$ cat src/rtl/dram_refresh.sv
// CAS-before-RAS refresh sequencer: a free-running interval divider queues refresh
// requests, and each granted request plays out as CAS setup, RAS pulse and precharge.
module dram_refresh #(
    parameter int REF_DIV  = 512,
    parameter int RAS_CLKS = 3,
    parameter int PRE_CLKS = 2,
    parameter int MAX_PEND = 4
) (
    input  logic       clk,
    input  logic       nRESET,
    input  logic       ref_gnt,
    output logic       ref_req,
    output logic [3:0] nREF_RAS,
    output logic [3:0] nREF_CAS,
    output logic       ref_busy,
    output logic       ref_done,
    output logic       ref_overrun
);

    localparam logic [2:0] IDLE    = 3'd0;
    localparam logic [2:0] REQ     = 3'd1;
    localparam logic [2:0] CBR_CAS = 3'd2;
    localparam logic [2:0] CBR_RAS = 3'd3;
    localparam logic [2:0] PRE     = 3'd4;

    logic [9:0] div;
    logic [2:0] pend;
    logic [2:0] pend_nx;
    logic [2:0] state;
    logic [2:0] state_nx;
    logic [2:0] tmr;
    logic [2:0] tmr_nx;
    logic       tick;
    logic       fin;
    logic       ovr_set;

    assign tick = (div == 10'(REF_DIV - 1));
    assign fin  = (state == PRE) && (tmr == 3'(PRE_CLKS - 1));

    // A tick and a completion on the same edge cancel out.
    always_comb begin
        pend_nx = pend;
        ovr_set = 1'b0;
        if (tick && !fin) begin
            if (pend == 3'(MAX_PEND)) begin
                ovr_set = 1'b1;
            end else begin
                pend_nx = pend + 3'd1;
            end
        end else if (fin && !tick && pend != 3'd0) begin
            pend_nx = pend - 3'd1;
        end
    end

    always_comb begin
        state_nx = state;
        tmr_nx   = tmr;
        case (state)
            IDLE: begin
                if (pend != 3'd0) state_nx = REQ;
            end
            REQ: begin
                if (ref_gnt) state_nx = CBR_CAS;
            end
            CBR_CAS: begin
                state_nx = CBR_RAS;
                tmr_nx   = 3'd0;
            end
            CBR_RAS: begin
                if (tmr == 3'(RAS_CLKS - 1)) begin
                    state_nx = PRE;
                    tmr_nx   = 3'd0;
                end else begin
                    tmr_nx = tmr + 3'd1;
                end
            end
            PRE: begin
                if (fin) begin
                    state_nx = (pend_nx != 3'd0) ? REQ : IDLE;
                    tmr_nx   = 3'd0;
                end else begin
                    tmr_nx = tmr + 3'd1;
                end
            end
            default: begin
                state_nx = IDLE;
                tmr_nx   = 3'd0;
            end
        endcase
    end

    // Outputs are decoded from the next state so every output comes straight off a flop.
    always_ff @(posedge clk) begin
        if (!nRESET) begin
            div         <= 10'd0;
            pend        <= 3'd0;
            state       <= IDLE;
            tmr         <= 3'd0;
            ref_req     <= 1'b0;
            nREF_RAS    <= 4'hF;
            nREF_CAS    <= 4'hF;
            ref_busy    <= 1'b0;
            ref_done    <= 1'b0;
            ref_overrun <= 1'b0;
        end else begin
            div         <= tick ? 10'd0 : div + 10'd1;
            pend        <= pend_nx;
            state       <= state_nx;
            tmr         <= tmr_nx;
            ref_req     <= (state_nx != IDLE);
            nREF_RAS    <= (state_nx == CBR_RAS) ? 4'h0 : 4'hF;
            nREF_CAS    <= (state_nx == CBR_CAS || state_nx == CBR_RAS) ? 4'h0 : 4'hF;
            ref_busy    <= (state_nx == CBR_CAS || state_nx == CBR_RAS || state_nx == PRE);
            ref_done    <= fin;
            ref_overrun <= ref_overrun | ovr_set;
        end
    end

endmodule

$ cat config.mk
export PLATFORM = ihp-sg13g2
export DESIGN_NAME = dram_refresh
export DESIGN_NICKNAME = d
export VERILOG_FILES = /design/src/rtl/dram_refresh.sv
export SDC_FILE = /design/constraint.sdc
export NUM_CORES = 1
export LEC_CHECK = 0
export BUFFER_PORTS_ARGS = -buffer_cell sg13g2_buf_2
export CAP_MARGIN = 30
export CORE_MARGIN = 20
export CORE_UTILIZATION = 35
export DETAILED_ROUTE_END_ITERATION = 12
export PLACE_DENSITY = 0.55
export SLEW_MARGIN = 20
export SYNTH_ARGS = -nofsm -noshare
export SYNTH_HDL_FRONTEND = slang
export SYNTH_SLANG_ARGS = --single-unit
$ cat constraint.sdc
create_clock -name clk -period 1.3 [get_ports clk]
set_clock_uncertainty 0.05 [all_clocks]
set_input_delay 0.195 -clock clk [delete_from_list [all_inputs] [get_ports clk]]
set_output_delay 0.195 -clock clk [all_outputs]
set_load 0.02 [all_outputs]
==> results of run 1 <==
==> final timing paths <==
check                      to  slack (ps)  cells after the start
hold / removal       ref_done         170                      3
hold reg to reg   ref_overrun         240                      2
setup reg to reg      pend[2]         110                      5
setup / recovery      pend[2]         110                      5
==> area by class of cell <==
type	instances	share of cell area, %
Timing Repair Buffer	29	8.51
Multi-Input combinational cell	103	36.5
Clock buffer	5	2.58
Clock inverter	3	0.580
Tie cell	25	6.44
Inverter	10	1.93
Sequential cell	25	43.5
==> Yosys cell counts (all sizes together) <==
cell / instances
a21o: 1
a21oi: 11
a221oi: 2
a22oi: 1
and2: 1
and3: 1
and4: 1
buf: 10
dfrbpq: 25
inv: 10
mux2: 1
nand2: 13
nand2b: 2
nand3: 6
nand3b: 5
nand4: 8
nor2: 19
nor2b: 5
nor3: 5
nor4: 4
o21ai: 4
or2: 2
or4: 2
tiehi: 1
xnor2: 6
xor2: 3
==> state kept, by name, summed over array words and instances, names as in the netlist <==
register     count
pend             3
ref_busy         1
nREF_RAS         1
ref_req          1
tmr              3
div             10
nREF_CAS         1
state            3
ref_overrun      1
ref_done         1
==> cell usage in the layout (no fill, tap or decap), types with 2 or more instances in the layout <==
cell type / n
tiehi: 25
buf_2: 16
nor4_1: 3
xor2_1: 3
a21oi_1: 11
buf_1: 13
xnor2_1: 6
nand2b_1: 2
or4_1: 2
nor3_1: 5
a221oi_1: 2
or2_1: 2
dfrbpq_1: 25
nand4_1: 8
nand3_1: 6
inv_1: 13
nor2b_1: 5
nor2_1: 18
o21ai_1: 4
nand2_1: 13
buf_4: 5
nand3b_1: 5
==> cell families (layout without fill, tap and decap cells) <==
logic type / Yosys count / count (layout) / share of synthesized area, %
DFF: 25 / 25 / 51.0
xor gates and xnor gates: 9 / 9 / 5.44
AOI/OAI and AO/OA: 19 / 19 / 7.85
muxes: 1 / 1 / 0.755
buffers and inverters: 20 / 47 / 6.04
other: 1 / 25 / 0.302
and+or+nand+nor: 74 / 74 / 28.6
==> timing repair <==
action | 4_1_cts | 5_1_grt
setup buffers | 0 | 2
hold endpoints to repair | 0 | 0
resized for setup | 0 | 1
setup endpoints to repair | 0 | 2
==> critical path, delay by kind of cell, from the launching register on <==
kind,cells,cell delay (ps)
flops,1,210
simple gates,4,660
compound gates,1,130
==> power groups by stage <==
stage / Combinational (mW) / Sequential (mW) / Clock, mW
final: 0.0303 / 1.04 / 0.316
after floorplan: 0.0202 / 1.05 / 0
after global placement: 0.0290 / 1.05 / 0
after detailed placement: 0.0297 / 1.05 / 0
after global routing: 0.0356 / 1.04 / 0.360
after CTS: 0.0303 / 1.04 / 0.334
==> stage by stage <==
step                cells  hold WS (ps)  cell area (um2)
finish                200           174             2820
global route          200           180             2820
CTS                   198           177             2800
detailed placement    190           228             2710
global placement      190           225             2710
floorplan             173           221             2580
==> layer usage <==
layer,vias to the layer above,wire [um]
Metal1,599,-
Metal2,473,2170
Metal3,35,1510
Metal5,-,3
Metal4,2,204
==> run_results.csv, run 1 <==
group,metric,value,unit
sta,period_needed,1190,ps
worst_setup_path,crit_slowest_cell,"or4_1",
clocking,clockBufferDepth,2,
die,dieArea,15100,um2
worst_setup_path,path_class,"reg2reg",
sta,worst_slack,110,ps
clocking,cts_tree,"done",
worst_setup_path,rr_startpoint,"div[2]",
synth,yosysSeqAreaShare,51.0,%
final_layout,regArea,1220,um2
route,drc,0,
route,drtAntennaViolNets,0,
final_layout,area_growth,17.2,%
route,drt-initial-drc-count,64,
sta,relSlewSlack,92.0,%
worst_setup_path,crit_path_max_incr_delay,280,ps
sta,finalCritPeriodShare,91.6,%
route,vias_per_cell,5.55,
worst_setup_path,crit_chain,"nand4_1 > or4_1 > nor2_2 > nand3b_1 > a221oi_1",
power_and_ir_drop,powerDensity,492,nW/um2
final_layout,multi_input_area,1030,um2
global_route,grt_pass1_wl,6.18,mm
worst_setup_path,crit_start,"div[2]",
clocking,cts_hold_buf,0,
sta,fin_tns_setup,0,ps
sta,worst_slew_pin_slew,202,ps
worst_setup_path,critical_path.endpoint_type,"flip-flop",
clocking,numCtsBuffers,5,
route,drt-total-wl,3.89,mm
clocking,cts_root_buf,"buf_4",
sta,clock.fmax,840,MHz
power_and_ir_drop,seqPwrFrac,75.0,%
route,wl_per_cell,19.4,um
synth,syn_area,2400,um2
worst_hold_path,hold_path_startpoint,"nRESET",
synth,yosysTopAreaCell,"dfrbpq_1",
synth,netlist.area_leader.share,51.0,%
final_layout,fillers,418,
final_layout,nNetsFinal,202,
power_and_ir_drop,p_sw,0.193,mW
sta,finalSetupViolCount,0,
global_route,metal3_usage,5.28,%
placed_design,dp_hpwl,2.93,mm
die,rows,21,
placed_design,placement.io_buffers,14,
worst_setup_path,critical_path_peak_fanout,4,
final_layout,antenna_cells,0,
worst_setup_path,cp_data_arrival_time,1200,ps
final_layout,drive_above_1_share,12.0,%
placed_design,routabilityCongestion,0.487,
clocking,cts_sinks,25,
global_route,track_usage,3.60,%
global_route,grt_util_metal4,0.247,%
synth,syn_avg_cell_area,16.1,um2
global_route,use_metal2,9.43,%
die,initial_core_util,36.7,%
worst_hold_path,hold_path.class,"in2reg",
sta,maxSlewViolCount,0,
route,first_pass_iters,4,
synth,yosysWarnings,1,
global_route,grt_max_degree,9,
global_route,grt_pass1_vias,1064,
route,vias,1109,
power_and_ir_drop,clkPwrFrac,22.8,%
clocking,worstSkewPairLatency,200,ps
power_and_ir_drop,power.total,1.39,mW
synth,synth.distinct_cells,30,
synth,synth_cells,149,
run_status,outcome,"finished clean",
sta,rsz0062_at_grt,"no",
power_and_ir_drop,p_leak,238,nW
synth,ys_ff_latch,25,
power_and_ir_drop,switching_share,13.9,%
clocking,htreeDepth,2,
final_layout,post-route-util,43.0,%
global_route,globalRoute.totalOverflow,0,
die,fp.dieH,123,um
global_route,antenna_found_initial,0,
die,fp.coreArea,6550,um2
power_and_ir_drop,intPower,1.19,mW
die,ios,15,
sta,hold_viol_final,0,
clocking,clk_pin_slew,50,ps
power_and_ir_drop,peakVddDrop,1.34,mV
global_route,grt.busiest_layer,"Metal2",
worst_setup_path,critPathRequiredTime,1310,ps
job,maxCapViolations,0,
power_and_ir_drop,combPwrFrac,2.2,%
sta,drv_fanout,0,
placed_design,pre_cts_ws,85.6,ps
die,taps,0,
synth,yosys-top-cells-area,"dfrbpq_1 51%, nor2_1 5.4%, a21oi_1 4.2%",
die,die_w,123,um
worst_setup_path,startpoint_type,"flip-flop",
Note: power is estimated with default switching activity, not from simulation.
==> run 2, diff against run 1 <==
--- a/config.mk
+++ b/config.mk
@@ -10,6 +10,8 @@
 export CORE_MARGIN = 20
 export CORE_UTILIZATION = 35
 export DETAILED_ROUTE_END_ITERATION = 12
+export GPL_TIMING_DRIVEN = 0
+export HOLD_SLACK_MARGIN = 0.12
 export PLACE_DENSITY = 0.55
 export SLEW_MARGIN = 20
 export SYNTH_ARGS = -nofsm -noshare
==> run_results.csv, run 2 (synthesized netlist as in run 1, its figures left out) <==
group,metric,value,unit
run_status,outcome,"finished clean",
job,maxCapViolations,0,
route,drt-initial-drc-count,51,
worst_setup_path,critical_path_peak_fanout,8,
placed_design,pre_cts_ws,-191,ps
die,taps,0,
worst_hold_path,hold_path.class,"in2reg",
placed_design,dpl_cell_area,2730,um2
clocking,cts_root_buf,"buf_4",
final_layout,largest_register_ffs,10,
global_route,use_metal2,9.83,%
route,drt-total-wl,3.81,mm
worst_setup_path,startpoint_type,"flip-flop",
route,drc,0,
final_layout,final_cell_mix,"25 x dfrbpq_1, 25 x tiehi, 18 x buf_1, 18 x nor2_1, 16 x buf_2",
route,vias,1121,
power_and_ir_drop,powerDensity,482,nW/um2
clocking,cts_sinks,25,
global_route,antenna_found_initial,0,
clocking,cts_tree,"done",
sta,clock.fmax,817,MHz
global_route,grt_util_metal4,0,%
final_layout,nNetsFinal,208,
worst_setup_path,critPathRequiredTime,1330,ps
sta,worst_slack,76.2,ps
placed_design,routabilityCongestion,0.493,
sta,worst_slew_pin_slew,187,ps
global_route,grt.busiest_layer,"Metal2",
power_and_ir_drop,power.total,1.39,mW
final_layout,area_growth,20.2,%
sta,relSlewSlack,92.5,%
global_route,metal3_usage,5.17,%
worst_setup_path,critical_path.endpoint_type,"flip-flop",
route,drtAntennaViolNets,0,
global_route,grt_pass1_vias,1014,
die,fp.dieH,123,um
clocking,numCtsBuffers,5,
clocking,worstSkewPairLatency,200,ps
placed_design,placement.io_buffers,14,
sta,drv_fanout,0,
sta,finalCritPeriodShare,94.1,%
worst_setup_path,path_class,"reg2reg",
worst_setup_path,cp_data_arrival_time,1260,ps
sta,period_needed,1220,ps
clocking,clockBufferDepth,2,
die,dieArea,15100,um2
die,initial_core_util,36.7,%
final_layout,drive_above_1_share,13.1,%
die,fp.coreArea,6550,um2
global_route,track_usage,3.60,%
final_layout,stdcell_count,206,
placed_design,dp.cells,190,
global_route,grt_max_degree,9,
power_and_ir_drop,p_leak,234,nW
die,die_w,123,um
die,ios,15,
sta,hold_viol_final,0,
global_route,globalRoute.totalOverflow,0,
placed_design,dp_hpwl,2.86,mm
final_layout,regMostFlops,"div",
final_layout,finalInstanceArea,2890,um2
die,rows,21,
route,vias_per_cell,5.44,
clocking,cts_hold_buf,0,
final_layout,antenna_cells,0,
route,wl_per_cell,18.5,um
route,first_pass_iters,4,
sta,finalSetupViolCount,0,
power_and_ir_drop,peakVddDrop,5.39,mV
sta,rsz0062_at_grt,"no",
clocking,htreeDepth,2,
clocking,clk_pin_slew,50,ps
sta,maxSlewViolCount,0,
global_route,grt_pass1_wl,6.00,mm
## run 2: critical path, cell delays in order, from the launching register on
cell	delay [ps]
dfrbpq_1	270
nor2b_2	190
and4_1	180
buf_2	120
nand2_1	90
o21ai_1	120
nand2b_1	90
## run 2: power by group
part | switching [mW] | internal (mW)
registers | 0.00499 | 1.04
logic | 0.0209 | 0.00827
clock network | 0.173 | 0.149
## run 2: stage by stage
step | setup TNS, ps | hold slack (ps) | utilization [%]
6_report | 0 | 191 | 44.1
5_1_grt | 0 | 198 | 44.1
4_1_cts | 0 | 184 | 43.2
3_5_place_dp | -535 | 229 | 41.6
3_3_place_gp | -258 | 228 | 41.3
2_1_floorplan | 0 | 221 | -
## run 2: layer usage
| layer | part of all wire, % | wire length [um] |
|---|---|---|
| Metal5 | 0 | 0 |
| Metal4 | 3.2 | 122 |
| Metal3 | 40 | 1530 |
| Metal2 | 57 | 2160 |
## run 2: worst paths after layout
kind          startpoint  slack (ps)           to  cells past startpoint
min               nRESET         190     ref_busy                      3
min reg2reg  ref_overrun         240  ref_overrun                      2
max reg2reg     state[2]          80     state[0]                      6
max             state[2]          80     state[0]                      6
## run 2: final cells by class
| cell class | count | area [um2] |
|---|---|---|
| inverters | 10 | 54.4 |
| clock buffers | 5 | 72.6 |
| multi-input cells | 103 | 1040 |
| plain buffers | 10 | 90.7 |
| clock inverters | 3 | 16.3 |
| flip-flops and latches | 25 | 1220 |
| tie cells | 25 | 181 |
| repair buffers | 25 | 209 |
| fillers | 420 | 3670 |
## run 2: timing repair
| action | CTS | global route |
|---|---|---|
| resized for setup | 0 | 3 |
| setup buffers | 2 | 6 |
| pin swaps | 1 | 3 |
| setup endpoints to repair | 10 | 6 |
==> run 3, diff against run 2 <==
--- a/config.mk
+++ b/config.mk
@@ -5,15 +5,16 @@
 export SDC_FILE = /design/constraint.sdc
 export NUM_CORES = 1
 export LEC_CHECK = 0
+export ABC_AREA = 1
 export BUFFER_PORTS_ARGS = -buffer_cell sg13g2_buf_2
 export CAP_MARGIN = 30
 export CORE_MARGIN = 20
 export CORE_UTILIZATION = 35
+export CTS_BUF_LIST = sg13g2_buf_16
 export DETAILED_ROUTE_END_ITERATION = 12
 export GPL_TIMING_DRIVEN = 0
 export HOLD_SLACK_MARGIN = 0.12
 export PLACE_DENSITY = 0.55
-export SLEW_MARGIN = 20
 export SYNTH_ARGS = -nofsm -noshare
 export SYNTH_HDL_FRONTEND = slang
 export SYNTH_SLANG_ARGS = --single-unit
==> run_results.csv, run 3 <==
group,metric,value,unit
power_and_ir_drop,peakVddDrop,3.91,mV
final_layout,drive_above_1_share,18.6,%
placed_design,pre_cts_ws,-270,ps
route,vias_per_cell,4.76,
worst_setup_path,crit_chain,"nand2_2 > nor3_2 > nand4_1 > nor3_2 > nand2_2 > buf_1 > buf_1 > nand3_1 > nor2b_2 > nor2_2 > nand3_1 > nand2_1 > nand3_1",
die,ios,15,
synth,syn_avg_cell_area,14.4,um2
final_layout,regMostFlops,"div",
job,maxCapViolations,0,
synth,synth_most_common_cell,"inv_1",
synth,syn_area,2270,um2
clocking,cts_root_buf,"buf_16",
worst_setup_path,cpMostUsedCell,"nand3_1",
synth,netlist.area_leader.share,54.0,%
power_and_ir_drop,power.total,1.88,mW
synth,yosys-top-cells-area,"dfrbpq_1 54%, nor2_1 9.0%, inv_1 7.0%",
sta,hold_viol_final,0,
final_layout,area_growth,31.8,%
worst_setup_path,crit_slowest_cell,"dfrbpq_2",
route,drt-metal2-wl,2.10,mm
global_route,globalRoute.totalOverflow,0,
final_layout,regArea,1230,um2
die,fp.coreArea,6060,um2
route,wl_metal4,52,um
worst_setup_path,critical_path.endpoint_type,"flip-flop",
final_layout,fillers,382,
final_layout,final_cell_mix,"32 x inv_1, 25 x nor2_1, 25 x tiehi, 24 x buf_1, 22 x dfrbpq_1",
sta,period_needed,1430,ps
clocking,cts_sinks,25,
die,fp.dieH,121,um
synth,yosysSeqAreaShare,54.0,%
clocking,cts_hold_buf,0,
sta,clock.fmax,698,MHz
sta,relSlewSlack,91.7,%
final_layout,antenna_cells,0,
worst_hold_path,hold_path_startpoint,"nRESET",
placed_design,placement.io_buffers,14,
placed_design,dpl_cell_area,2580,um2
worst_setup_path,cp_num_buf_inv,2,
die,die_w,121,um
sta,worst_slack,-132,ps
synth,synth_cells,157,
clocking,cts_tree,"done",
worst_setup_path,worstSetupPathDepth,13,
route,drt-total-wl,3.66,mm
run_status,violations,"setup timing",
synth,yosysWarnings,1,
synth,synth.distinct_cells,20,
route,drt-initial-drc-count,41,
worst_hold_path,hold_path.class,"in2reg",
route,vias,1051,
worst_setup_path,startpoint_type,"flip-flop",
route,drtAntennaViolNets,0,
placed_design,dp_hpwl,2.80,mm
global_route,antenna_found_initial,0,
clocking,clockBufferDepth,2,
worst_setup_path,crit_path_max_incr_delay,200,ps
clocking,numCtsBuffers,5,
sta,finalSetupViolCount,5,
worst_setup_path,critical_path_peak_fanout,4,
sta,rsz0062_at_grt,"yes",
worst_setup_path,rr_startpoint,"div[1]",
run_status,outcome,"finished, violations left",
worst_setup_path,crit_start,"div[1]",
global_route,grt_pass1_wl,6.08,mm
route,first_pass_iters,4,
global_route,grt_max_degree,9,
clocking,htreeDepth,2,
worst_setup_path,ff2ff_path_depth,13,
clocking,worstSkewPairLatency,130,ps
global_route,grt_pass1_vias,1114,
sta,fin_hold_ws,208,ps
power_and_ir_drop,powerDensity,629,nW/um2
die,initial_core_util,37.4,%
final_layout,largest_register_ffs,10,
synth,synthTopCellsByCount,"29 x inv_1, 28 x nor2_1, 25 x dfrbpq_1",
sta,drv_fanout,0,
route,drc,0,
sta,finalCritPeriodShare,110,%
power_and_ir_drop,p_leak,202,nW
synth,ys_ff_latch,25,
final_layout,multi_input_area,858,um2
worst_setup_path,cp_top_family,"simple AND/OR/NAND/NOR gates",
worst_setup_path,path_class,"reg2reg",
placed_design,routabilityCongestion,0.463,
worst_setup_path,cp_data_arrival_time,1400,ps
die,rows,20,
sta,worst_slew_pin_slew,208,ps
die,taps,0,
worst_setup_path,critPathRequiredTime,1260,ps
synth,yosysTopAreaCell,"dfrbpq_1",
final_layout,nNetsFinal,223,
worst_hold_path,hold_depth,3,
global_route,track_usage,3.83,%
synth,synth_ff_type,"dfrbpq_1",
route,wl_per_cell,16.5,um
route,metal3_length,1.50,mm
final_layout,finalInstanceArea,2990,um2
clocking,clk_pin_slew,20,ps
die,dieArea,14500,um2
sta,maxSlewViolCount,0,
final_layout,final_common_cell,"inv_1",
## run 3: changes by cell type after synthesis, moves of 4 or more
cell / previous run / this run
nand4_1: 8 / 3
xnor2_1: 6 / 0
nor2_1: 18 / 28
nand3b_1: 5 / 0
nor3_2: 0 / 4
nor3_1: 5 / 15
inv_1: 10 / 29
## run 3: report_power, final
group	switching, mW	total (mW)	internal (mW)
clock network	0.239	0.806	0.567
registers	0.00364	1.05	1.04
logic	0.0200	0.0269	0.00691
## run 3: layout make-up
cell class / instances / share of cell area, %
inverters: 30 / 5.53
clock inverters: 3 / 0.546
plain buffers: 7 / 1.70
repair buffers: 32 / 8.68
flip-flops and latches: 25 / 41.2
clock buffers: 5 / 7.59
multi-input cells: 94 / 28.7
tie cells: 25 / 6.07
## run 3: through the flow
stage | cells | util, % | TNS, ps
after floorplan | 181 | - | -35.5
after global placement | 195 | 42.4 | -623
after detailed placement | 196 | 42.5 | -735
after CTS | 219 | 48.9 | -575
after global routing | 221 | 49.3 | -1200
final | 221 | 49.3 | -488
## run 3: worst paths after layout
check / to / slack (ps)
setup / recovery: ref_req / -130
hold / removal: div[7] / 210
setup reg to reg: ref_req / -130
hold reg to reg: ref_overrun / 250
## run 3: tightest hold or removal path: stages
cell	delay, ps
buf_2	90
nand2_1	50
a21oi_1	30
## run 3: what timing repair did
action,4_1_cts,5_1_grt
setup endpoints to repair,5,12
pin swaps,11,6
gates resized for setup,11,3
setup buffers,15,3
## run 3: per-layer routing
layer   up-vias  global-route usage [%]  part of all wire, %
Metal1      610                       -                    -
Metal2      433                    10.1                   58
Metal3        8                    5.78                   41
Metal4        0                       0                  1.4
Metal5        -                       0                    0
## run 3: cell families after synthesis
logic type	Yosys count	share of synthesized area (%)
AOI/OAI and AO/OA	10	4.08
buffers and inverters	37	9.52
DFF	25	54.0
other	1	0.320
and+or+nand+nor	84	32.1
